<file path="src/rtl/mux_scan_sequencer_if.sv">
// Control, select and sample signals between the scan sequencer and its environment.
// No latency: plain wires grouped for port connection.
// No backpressure: all signals are level or single-cycle pulses.
interface mux_scan_sequencer_if;
  logic       start;
  logic       cont;
  logic       abort;
  logic       m;
  logic       s0;
  logic       s1;
  logic       busy;
  logic [2:0] sample;
  logic       sample_valid;

  // Environment side: drives control and the mux output, observes selects and results.
  modport master (
    output start, cont, abort, m,
    input  s0, s1, busy, sample, sample_valid
  );

  // Sequencer side.
  modport slave (
    input  start, cont, abort, m,
    output s0, s1, busy, sample, sample_valid
  );
endinterface

</file>
<file path="src/rtl/mux_scan_sequencer.sv">
// Steps the two-level mux through sources u, v, w, sampling m after each dwell and publishing a 3-bit word.
// Latency: 3*DWELL cycles from start sampled to sample_valid; back-to-back scans in continuous mode.
// No backpressure: sample_valid is a one-cycle pulse; abort drops the scan in progress without publishing.
module mux_scan_sequencer #(
  parameter int DWELL = 4
) (
  input  logic             clk,
  input  logic             rst_n,
  mux_scan_sequencer_if.slave bus
);

  localparam int CNT_W = (DWELL > 1) ? $clog2(DWELL) : 1;
  localparam logic [CNT_W-1:0] CNT_LAST = CNT_W'(DWELL - 1);

  typedef enum logic [1:0] {
    IDLE,
    SEL_U,
    SEL_V,
    SEL_W
  } state_t;

  state_t           state;
  logic [CNT_W-1:0] cnt;
  // Only u and v need staging; w is taken straight from m on the publish edge.
  logic [1:0]       stage;
  logic             dwell_done;

  assign dwell_done = (cnt == CNT_LAST);

  // Scan FSM with registered selects, busy and result; selects switch on the capture edge.
  always_ff @(posedge clk or negedge rst_n) begin
    if (!rst_n) begin
      state            <= IDLE;
      cnt              <= '0;
      stage            <= '0;
      bus.s0           <= 1'b0;
      bus.s1           <= 1'b0;
      bus.busy         <= 1'b0;
      bus.sample       <= 3'b000;
      bus.sample_valid <= 1'b0;
    end else begin
      bus.sample_valid <= 1'b0;
      if (bus.abort) begin
        state    <= IDLE;
        cnt      <= '0;
        stage    <= '0;
        bus.s0   <= 1'b0;
        bus.s1   <= 1'b0;
        bus.busy <= 1'b0;
      end else begin
        case (state)
          IDLE: begin
            if (bus.start) begin
              state    <= SEL_U;
              cnt      <= '0;
              bus.busy <= 1'b1;
              bus.s0   <= 1'b0;
              bus.s1   <= 1'b0;
            end
          end
          SEL_U: begin
            if (dwell_done) begin
              stage[0] <= bus.m;
              cnt      <= '0;
              state    <= SEL_V;
              bus.s0   <= 1'b1;
              bus.s1   <= 1'b0;
            end else begin
              cnt <= cnt + 1'b1;
            end
          end
          SEL_V: begin
            if (dwell_done) begin
              stage[1] <= bus.m;
              cnt      <= '0;
              state    <= SEL_W;
              bus.s0   <= 1'b0;
              bus.s1   <= 1'b1;
            end else begin
              cnt <= cnt + 1'b1;
            end
          end
          SEL_W: begin
            if (dwell_done) begin
              bus.sample       <= {bus.m, stage};
              bus.sample_valid <= 1'b1;
              cnt              <= '0;
              bus.s0           <= 1'b0;
              bus.s1           <= 1'b0;
              if (bus.cont) begin
                state <= SEL_U;
              end else begin
                state    <= IDLE;
                bus.busy <= 1'b0;
              end
            end else begin
              cnt <= cnt + 1'b1;
            end
          end
          default: begin
            state    <= IDLE;
            cnt      <= '0;
            bus.s0   <= 1'b0;
            bus.s1   <= 1'b0;
            bus.busy <= 1'b0;
          end
        endcase
      end
    end
  end

endmodule

</file>
<file path="src/flat_wrapper.sv">
// flat-port wrapper written by rule: the top's interface ports become plain ports
module mux_scan_sequencer_flat 
#(
  parameter int DWELL = 4
)
  (clk, rst_n, bus_start, bus_cont, bus_abort, bus_m, bus_s0, bus_s1, bus_busy, bus_sample, bus_sample_valid);
  mux_scan_sequencer_if bus_i ();
  input  logic clk;
  input  logic rst_n;
  input wire logic [$bits(bus_i.start)-1:0] bus_start;
  input wire logic [$bits(bus_i.cont)-1:0] bus_cont;
  input wire logic [$bits(bus_i.abort)-1:0] bus_abort;
  input wire logic [$bits(bus_i.m)-1:0] bus_m;
  output wire logic [$bits(bus_i.s0)-1:0] bus_s0;
  output wire logic [$bits(bus_i.s1)-1:0] bus_s1;
  output wire logic [$bits(bus_i.busy)-1:0] bus_busy;
  output wire logic [$bits(bus_i.sample)-1:0] bus_sample;
  output wire logic [$bits(bus_i.sample_valid)-1:0] bus_sample_valid;
  assign bus_i.start = bus_start;
  assign bus_i.cont = bus_cont;
  assign bus_i.abort = bus_abort;
  assign bus_i.m = bus_m;
  assign bus_s0 = bus_i.s0;
  assign bus_s1 = bus_i.s1;
  assign bus_busy = bus_i.busy;
  assign bus_sample = bus_i.sample;
  assign bus_sample_valid = bus_i.sample_valid;
  mux_scan_sequencer #(.DWELL(DWELL)) u_core (.clk(clk), .rst_n(rst_n), .bus(bus_i));
endmodule
</file>
<file path="config.mk">
export PLATFORM = asap7
export DESIGN_NAME = mux_scan_sequencer_flat
export DESIGN_NICKNAME = d
export VERILOG_FILES = /design/src/rtl/mux_scan_sequencer_if.sv /design/src/rtl/mux_scan_sequencer.sv /design/src/flat_wrapper.sv
export SDC_FILE = /design/constraint.sdc
export NUM_CORES = 1
export LEC_CHECK = 0
export ABC_CLOCK_PERIOD_IN_PS = 260
export BUFFER_PORTS_ARGS = -buffer_cell BUFx2_ASAP7_75t_R
export CAP_MARGIN = 0
export CORE_MARGIN = 1
export CORE_UTILIZATION = 54
export CORNER = TC
export DETAILED_ROUTE_END_ITERATION = 12
export PLACE_DENSITY = 0.82
export REMOVE_ABC_BUFFERS = 1
export SYNTH_ARGS = -nofsm -noshare
export SYNTH_HDL_FRONTEND = slang
export SYNTH_SLANG_ARGS = --single-unit
</file>
<file path="constraint.sdc">
# times in ps, capacitances in fF
create_clock -name clk -period 260 [get_ports clk]
set_clock_uncertainty 10 [all_clocks]
set_input_delay 39 -clock clk [delete_from_list [all_inputs] [get_ports clk]]
set_output_delay 39 -clock clk [all_outputs]
set_load 5 [all_outputs]
</file>
==> flow_summary_export.csv, run 1 <==
group,metric,value,unit
outcome,status,"finished clean",
timing,setup_viol,0,
cells_and_area,n_antenna_cell,0,
cells_and_area,final_core_util,0.717,
timing,finalSetupTns,0,ps
grt,grt_usage,0.0553,
synth,synthesis.area,9.81,um2
worst_setup_path,crit_family,"compound AO/OA/AOI/OAI gates",
worst_setup_path,arrival,269,ps
cts,htreeDepth,1,
timing,maxSlewViolCount,0,
cells_and_area,nets,101,
pwr,ir_drop,0.00318,V
synth,synth_xor_area_frac,0.0163,
cells_and_area,drive_above_1_share,0.330,
floorplanning,start_util,0.575,
synth,ys_seq_area_frac,0.502,
cts,cts_setup_buffers,0,
synth,netlist_instances,67,
floorplanning,die_area,39.2,um2
synth,synthAdderAreaFrac,0,
synth,synth-seq-cells,13,
floorplanning,die_w,6.26,um
synth,synth_comb_area_leader,"compound AO/OA/AOI/OAI gates",
routing,ant_nets,0,
placed_design,port_buffers,12,
job,maxCapViolations,0,
synth,yosys_warnings,1,
worst_setup_path,cp_cell_sequence,"AOI211x1 -> NAND2x1 -> OA211x2",
placed_design,dp_hpwl,119,um
routing,routed_via_density,5.33,
synth,synth-simple-area-share,0.165,
routing,wl_per_cell,1.21,um
grt,grt-ovfl-total,0,
cells_and_area,area_growth,24.7,%
routing,totalWireLength,150,um
routing,vias,661,
timing,worst_slew_pin_slew,109,ps
placed_design,post_dp_cell_area,11.9,um2
grt,grt_max_degree,14,
worst_setup_path,cp-start-kind,"flip-flop",
timing,slew_headroom,0.660,
worst_setup_path,cp-end-kind,"flip-flop",
cts,tritoncts,"built",
timing,rsz0062_at_grt,"false",
floorplanning,die_h,6.26,um
pwr,p_per_area,7630,nW/um2
cells_and_area,final_area,12.2,um2
placed_design,dp_cells,119,
pwr,power_leakage,0.00791,uW
grt,grt_pass1_wl,251,um
worst_setup_path,slowest_stage,"DFFASRHQNx1",
cts,clockBufferDepth,2,
cts,clk_pin_slew_worst_paths,23,ps
routing,dr.pass1.iters,2,
cts,clock-sinks,13,
worst_setup_path,critPathRequiredTime,277,ps
cts,root_buffer,"BUFx2",
worst_setup_path,path_max_fanout,9,
synth,synth-compound-area-share,0.217,
timing,max_freq,3.97,GHz
cts,clock_latency,42,ps
timing,layout_min_cycle_time,252,ps
synth,synth_ff_type,"DFFASRHQNx1",
synth,synthDistinctLibCells,23,
cells_and_area,fill_cells,89,
synth,synthArstFlopShare,1.00,
routing,wl_m2,51,um
cells_and_area,stdcell_count,124,
floorplanning,coreArea,17.1,um2
routing,wl_m4,18,um
worst_setup_path,slowest_delay,78,ps
floorplanning,rows,15,
worst_setup_path,crit_type,"flip-flop to flip-flop",
placed_design,gp_congestion,0.473,
grt,grt_pass1_vias,591,
hold_path,hp-class,"input pin to asynchronous set/reset pin",
cts,cts_made_buffers,3,
synth,syn_avg_cell_area,0.146,um2
timing,hold_viol_final,0,
timing,finalCritPeriodShare,0.968,
floorplanning,ioPinCount,13,
routing,dr_wl_m3,72,um
routing,dr.first_iter.drc_count,7,
worst_setup_path,cp.buffers_inverters,0,
routing,drc,0,
Yosys cell counts, types with 2 or more instances:
cell / instances / area (um2)
DFFASRHQNx1: 13 / 4.93
AND2x2: 2 / 0.175
OA21x2: 2 / 0.204
NAND2x1: 6 / 0.525
INVx1: 11 / 0.481
BUFx3: 2 / 0.175
OA211x2: 3 / 0.350
AO21x1: 5 / 0.437
AOI21x1: 4 / 0.467
OR2x2: 3 / 0.262
OR3x1: 3 / 0.262
AOI211x1: 2 / 0.350
final timing paths:
| check | startpoint | endpoint | slack, ps | depth (start not counted) |
|---|---|---|---|---|
| max | u_core.state[1] | u_core.stage[0] | 8 | 3 |
| min | rst_n | u_core.cnt[0] | 1 | 2 |
| max reg2reg | u_core.state[1] | u_core.stage[0] | 8 | 3 |
| min reg2reg | u_core.bus.sample[1] | u_core.bus.sample[1] | 61 | 2 |
| max in group asynchronous | rst_n | u_core.state[0] | 220 | 2 |
| min in group clk | bus_abort | u_core.state[1] | 6 | 2 |
layout make-up:
cell class                 count  area, um2  area share
tie                           13      0.569      0.0465
multi-input combinational     37       3.91       0.319
inverter                      12      0.539      0.0441
timing repair buffer          15       1.12      0.0918
tap                           30      0.875      0.0715
sequential                    13       4.93       0.403
clock buffer                   4      0.292      0.0238
per-layer routing:
layer | vias to the layer above | part of all wire | global-route usage
M1 | 260 | - | -
M2 | 354 | 0.34 | 0.113
M3 | 34 | 0.48 | 0.103
M4 | 13 | 0.12 | 0.0278
M5 | 0 | 0.047 | 0.0309
M6 | 0 | 0 | 0
M7 | - | 0 | 0
cells by family (layout without fill, tap and decap cells):
group,Yosys count,in the layout
AOI/OAI and AO/OA,18,18
xor gates and xnor gates,1,1
buffers and inverters,16,31
DFF,13,13
other,1,13
and+or+nand+nor,18,18
cell usage in the layout (no fill, tap or decap), types with 2 or more instances in the layout:
| cell | n |
|---|---|
| AOI21x1 | 4 |
| OA211x2 | 3 |
| OR3x1 | 3 |
| OR2x2 | 3 |
| OA21x2 | 2 |
| BUFx2 | 17 |
| AND2x2 | 2 |
| BUFx3 | 2 |
| AOI211x1 | 2 |
| DFFASRHQNx1 | 13 |
| NAND2x1 | 6 |
| TIEHIx1 | 13 |
| INVx1 | 11 |
| AO21x1 | 5 |
power breakdown:
| group | internal, uW | switching, uW | total, uW |
|---|---|---|---|
| sequential | 38.8 | 2.15 | 41.0 |
| combinational | 6.98 | 11.2 | 18.2 |
| clock | 15.6 | 18.5 | 34.1 |
registers in the layout (all words and copies together), names as in the netlist:
name / cells
u_core.bus.sample_valid: 1
u_core.bus.s1: 1
u_core.stage: 2
u_core.cnt: 2
u_core.bus.s0: 1
u_core.bus.sample: 3
u_core.state: 2
u_core.bus.busy: 1
through the flow:
| stage | total power (uW) | worst slack, ps | hold WS [ps] |
|---|---|---|---|
| final | 93.3 | 8.32 | 1.06 |
| after global routing | 96.6 | 2.50 | 0.761 |
| after CTS | 94.4 | 7.20 | 1.51 |
| after detailed placement | 60.1 | 11.5 | 35.9 |
| after global placement | 59.9 | 16.0 | 35.7 |
| after floorplan | 53.8 | -9.54 | 7.84 |
what timing repair did:
item / in CTS / in global routing
hold endpoints to repair: 13 / 0
hold buffers: 1 / 0
setup endpoints to repair: 0 / 1
resized for setup: 0 / 0
Power figures use the tool's default switching activity.
==> inputs of run 2 (changes only) <==
REMOVE_ABC_BUFFERS = unset   (was 1)
SKIP_CTS_REPAIR_TIMING = 1   (was unset)
==> flow_summary_export.csv, run 2 (synthesis gave the netlist of run 1 again) <==
group,metric,value,unit
outcome,status,"finished clean",
worst_setup_path,rrSetupSlack,13,ps
floorplanning,ioPinCount,13,
cells_and_area,n_antenna_cell,0,
cells_and_area,largest_reg_flops,3,
routing,wl_per_cell,1.25,um
timing,max_freq,4.05,GHz
floorplanning,rows,15,
routing,dr.first_iter.drc_count,2,
job,maxCapViolations,0,
cells_and_area,drive_above_1_share,0.344,
pwr,p_clk_frac,0.359,
grt,grt-ovfl-total,0,
floorplanning,die_h,6.26,um
cells_and_area,mostFrequentLayoutCells,"17 x BUFx2, 13 x DFFASRHQNx1, 13 x TIEHIx1",
worst_setup_path,reg2reg_to,"u_core.stage[0]",
worst_setup_path,cp_cell_sequence,"AOI211x1 -> NAND2x1 -> OA211x2",
pwr,power_leakage,0.00827,uW
cts,root_buffer,"BUFx2",
pwr,p_comb_frac,0.209,
worst_setup_path,cp-startpoint,"u_core.state[0]",
cells_and_area,layout_commonest_cell,"BUFx2",
grt,grt_usage,0.0579,
cts,clock_latency,41,ps
cells_and_area,nets,103,
cts,tritoncts,"built",
grt,grt_pass1_wl,269,um
floorplanning,start_util,0.575,
cts,clk_pin_slew_worst_paths,23,ps
cts,cts_made_buffers,3,
cells_and_area,fill_cells,104,
pwr,swShare,0.339,
pwr,power.switching,31.8,uW
timing,finalSetupTns,0,ps
routing,routed_via_density,5.53,
timing,setup_viol,0,
routing,ant_nets,0,
cts,clockBufferDepth,2,
timing,finalCritPeriodShare,0.950,
floorplanning,coreArea,17.1,um2
routing,totalWireLength,157,um
cts,clock-sinks,13,
routing,vias,697,
worst_setup_path,crit_type,"flip-flop to flip-flop",
timing,layout_min_cycle_time,247,ps
timing,hold_viol_final,0,
cells_and_area,final_area,12.4,um2
placed_design,post_dp_cell_area,12.0,um2
routing,drc,0,
routing,dr.pass1.iters,2,
worst_setup_path,r2r_start,"u_core.state[0]",
floorplanning,die_area,39.2,um2
worst_setup_path,r2r_cells,3,
worst_setup_path,arrival,261,ps
cells_and_area,largest-register,"u_core.bus.sample",
worst_setup_path,path_max_fanout,9,
cts,htreeDepth,1,
timing,worst_slew_pin_slew,104,ps
timing,slew_headroom,0.676,
pwr,p_per_area,7560,nW/um2
hold_path,hp-class,"input pin to asynchronous set/reset pin",
placed_design,port_buffers,12,
grt,grt_pass1_vias,671,
worst_setup_path,slowest_delay,75,ps
cells_and_area,area_growth,26.5,%
timing,whs,0.809,ps
worst_setup_path,cp-end-kind,"flip-flop",
worst_setup_path,slowest_stage,"DFFASRHQNx1",
worst_setup_path,endpoint,"u_core.stage[0]",
pwr,p_seq_frac,0.432,
timing,rsz0062_at_grt,"false",
grt,grt_max_degree,14,
pwr,p_int,62.0,uW
placed_design,gp_congestion,0.473,
timing,maxSlewViolCount,0,
placed_design,dp_hpwl,127,um
pwr,ir_drop,0.00256,V
worst_setup_path,critPathRequiredTime,274,ps
floorplanning,die_w,6.26,um
worst_setup_path,cp-start-kind,"flip-flop",
-- run 2: cell count changes in the layout (fill, tap and decap cells not counted), sizes merged --
cell	before	now
BUF	19	21
-- run 2: how the worst min path moves through the flow --
stage,startpoint,endpoint,slack (ps),cells past startpoint
finish,rst_n,u_core.bus.sample[1],0.8,2
global route,rst_n,u_core.bus.sample[1],1,2
CTS,rst_n,u_core.bus.sample[1],-14,1
detailed placement,rst_n,u_core.bus.sample[1],35,1
global placement,rst_n,u_core.bus.sample[1],35,1
floorplan,rst_n,u_core.bus.busy,8,0
-- run 2: metal layers --
metal / part of all wire / up-vias / wire (um) / global-route usage
M1: - / 264 / - / -
M2: 0.31 / 389 / 49 / 0.108
M3: 0.54 / 35 / 85 / 0.122
M4: 0.083 / 9 / 13 / 0.0185
M5: 0.057 / 0 / 9 / 0.0344
M6: 0 / 0 / 0 / 0
M7: 0 / - / 0 / 0
-- run 2: through the flow --
stage,utilization,cells,total power (uW),setup WS [ps]
2_1_floorplan,-,79,55.6,31.1
3_3_place_gp,0.706,121,60.6,20.1
3_5_place_dp,0.706,121,60.9,16.1
4_1_cts,0.723,125,93.6,12.7
5_1_grt,0.727,126,96.8,6.79
6_report,0.727,126,93.8,12.9
-- run 2: area by class of cell --
type	instances	area, um2	share of cell area
Tie cell	13	0.569	0.0458
Timing Repair Buffer	17	1.30	0.105
Inverter	12	0.539	0.0435
Sequential cell	13	4.93	0.397
Clock buffer	4	0.292	0.0235
Tap cell	30	0.875	0.0705
Multi-Input combinational cell	37	3.91	0.315
-- run 2: worst max-delay path, delay by kind of cell, from the launching register on --
family / cells / cell delay, ps
flops: 1 / 75
simple gates: 1 / 44
compound gates: 2 / 100
-- run 2: power by group through the flow --
stage	Combinational, uW	Sequential (uW)	Clock [uW]
global route	20.5	40.7	35.5
CTS	19.3	40.6	33.7
finish	19.6	40.5	33.7
global placement	19.0	41.6	0
detailed placement	19.3	41.7	0
floorplan	14.7	40.9	0
==> inputs of run 3 (changes only) <==
ABC_CLOCK_PERIOD_IN_PS = 255   (was 260)
clock period = 255 ps   (was 260 ps; I/O delays follow)
==> flow_summary_export.csv, run 3 (synthesis gave the netlist of run 1 again) <==
group,metric,value,unit
outcome,status,"finished clean",
timing,setup_viol,0,
cts,tritoncts,"built",
grt,grt_pass1_wl,270,um
placed_design,port_buffers,12,
worst_setup_path,cp-start-kind,"flip-flop",
cells_and_area,stdcell_count,127,
timing,maxSlewViolCount,0,
worst_setup_path,cp_cell_sequence,"AOI211x1 -> BUFx6f -> AO21x1 -> OA211x2",
hold_path,hp-class,"input pin to flip-flop",
worst_setup_path,crit_family,"compound AO/OA/AOI/OAI gates",
pwr,power_leakage,0.00878,uW
pwr,power,109,uW
cts,cts_made_buffers,3,
timing,finalSetupTns,0,ps
timing,slew_headroom,0.812,
cells_and_area,mostFrequentLayoutCells,"17 x BUFx2, 13 x DFFASRHQNx1, 13 x TIEHIx1",
placed_design,dp_hpwl,122,um
placed_design,post_dp_cell_area,12.0,um2
cells_and_area,n_antenna_cell,0,
routing,wl_m4,12,um
routing,dr_wl_m3,82,um
cells_and_area,regArea,4.93,um2
floorplanning,ioPinCount,13,
worst_setup_path,arrival,239,ps
cts,htreeDepth,1,
cells_and_area,largest-register,"u_core.bus.sample",
floorplanning,coreArea,17.1,um2
routing,wl_per_cell,1.24,um
routing,vias,670,
floorplanning,die_area,39.2,um2
cells_and_area,area_growth,29.1,%
cells_and_area,layout_commonest_cell,"BUFx2",
floorplanning,rows,15,
cells_and_area,nets,104,
timing,worst_slew_pin_slew,60.1,ps
grt,grt_max_degree,14,
timing,hold_viol_final,0,
grt,grt_usage,0.0579,
pwr,p_per_area,8640,nW/um2
timing,whs,4.07,ps
cts,root_buffer,"BUFx2",
job,maxCapViolations,0,
worst_setup_path,cp-end-kind,"flip-flop",
worst_setup_path,slowest_stage,"DFFASRHQNx1",
cts,clk_pin_slew_worst_paths,25,ps
placed_design,dp_cells,120,
floorplanning,start_util,0.575,
timing,rsz0062_at_grt,"false",
worst_setup_path,critPathRequiredTime,270,ps
timing,max_freq,4.47,GHz
worst_setup_path,cp.buffers_inverters,1,
placed_design,gp_congestion,0.480,
cts,clock-sinks,13,
routing,wl_m2,53,um
timing,finalCritPeriodShare,0.878,
cts,clock_latency,42,ps
cells_and_area,largest_reg_flops,3,
routing,totalWireLength,157,um
grt,grt-ovfl-total,0,
floorplanning,die_w,6.26,um
worst_setup_path,path_max_fanout,8,
cells_and_area,final_area,12.7,um2
worst_setup_path,crit_type,"flip-flop to flip-flop",
cells_and_area,multiInputGateArea,3.91,um2
pwr,ir_drop,0.00275,V
routing,ant_nets,0,
cts,clockBufferDepth,2,
floorplanning,die_h,6.26,um
worst_setup_path,slowest_delay,84,ps
routing,dr.pass1.iters,2,
routing,drc,0,
routing,dr.first_iter.drc_count,5,
routing,routed_via_density,5.28,
cells_and_area,drive_above_1_share,0.351,
timing,layout_min_cycle_time,224,ps
grt,grt_pass1_vias,654,
cells_and_area,fill_cells,103,
==> run 3: routing by layer <==
| metal | vias to the layer above | track usage | part of all wire |
|---|---|---|---|
| M7 | - | 0 | 0 |
| M6 | 0 | 0 | 0 |
| M5 | 0 | 0.0285 | 0.051 |
| M4 | 9 | 0.0197 | 0.076 |
| M3 | 28 | 0.120 | 0.52 |
| M2 | 367 | 0.115 | 0.34 |
| M1 | 266 | - | - |
==> run 3: path summary, 6_finish.rpt <==
check / startpoint / to / slack, ps / cells past startpoint
setup / recovery: u_core.cnt[1] / u_core.bus.busy / 31 / 4
hold / removal: bus_abort / u_core.cnt[1] / 4 / 2
setup reg to reg: u_core.cnt[1] / u_core.bus.busy / 31 / 4
hold reg to reg: u_core.bus.s1 / u_core.bus.s1 / 62 / 2
max in group asynchronous: rst_n / u_core.cnt[0] / 201 / 3
min in group asynchronous: rst_n / u_core.stage[1] / 15 / 3
==> run 3: stage by stage <==
step,util,setup WS [ps]
5_1_grt,0.743,26.1
3_3_place_gp,0.701,15.9
2_1_floorplan,-,26.1
3_5_place_dp,0.701,12.1
4_1_cts,0.726,4.29
6_report,0.743,31.1
==> run 3: final cells by class <==
type                    instances  area share
well taps                      30      0.0690
clock buffers                   4      0.0334
inverters                      12      0.0426
repair buffers                 18       0.113
flip-flops and latches         13       0.389
tie cells                      13      0.0449
multi-input cells              37       0.308
==> run 3: report_power, final <==
part           total, uW  internal, uW  switching (uW)
clock network       48.2          28.4            19.8
logic               19.7          7.74            12.0
registers           41.5          39.6            1.90
total                109          75.7            33.7
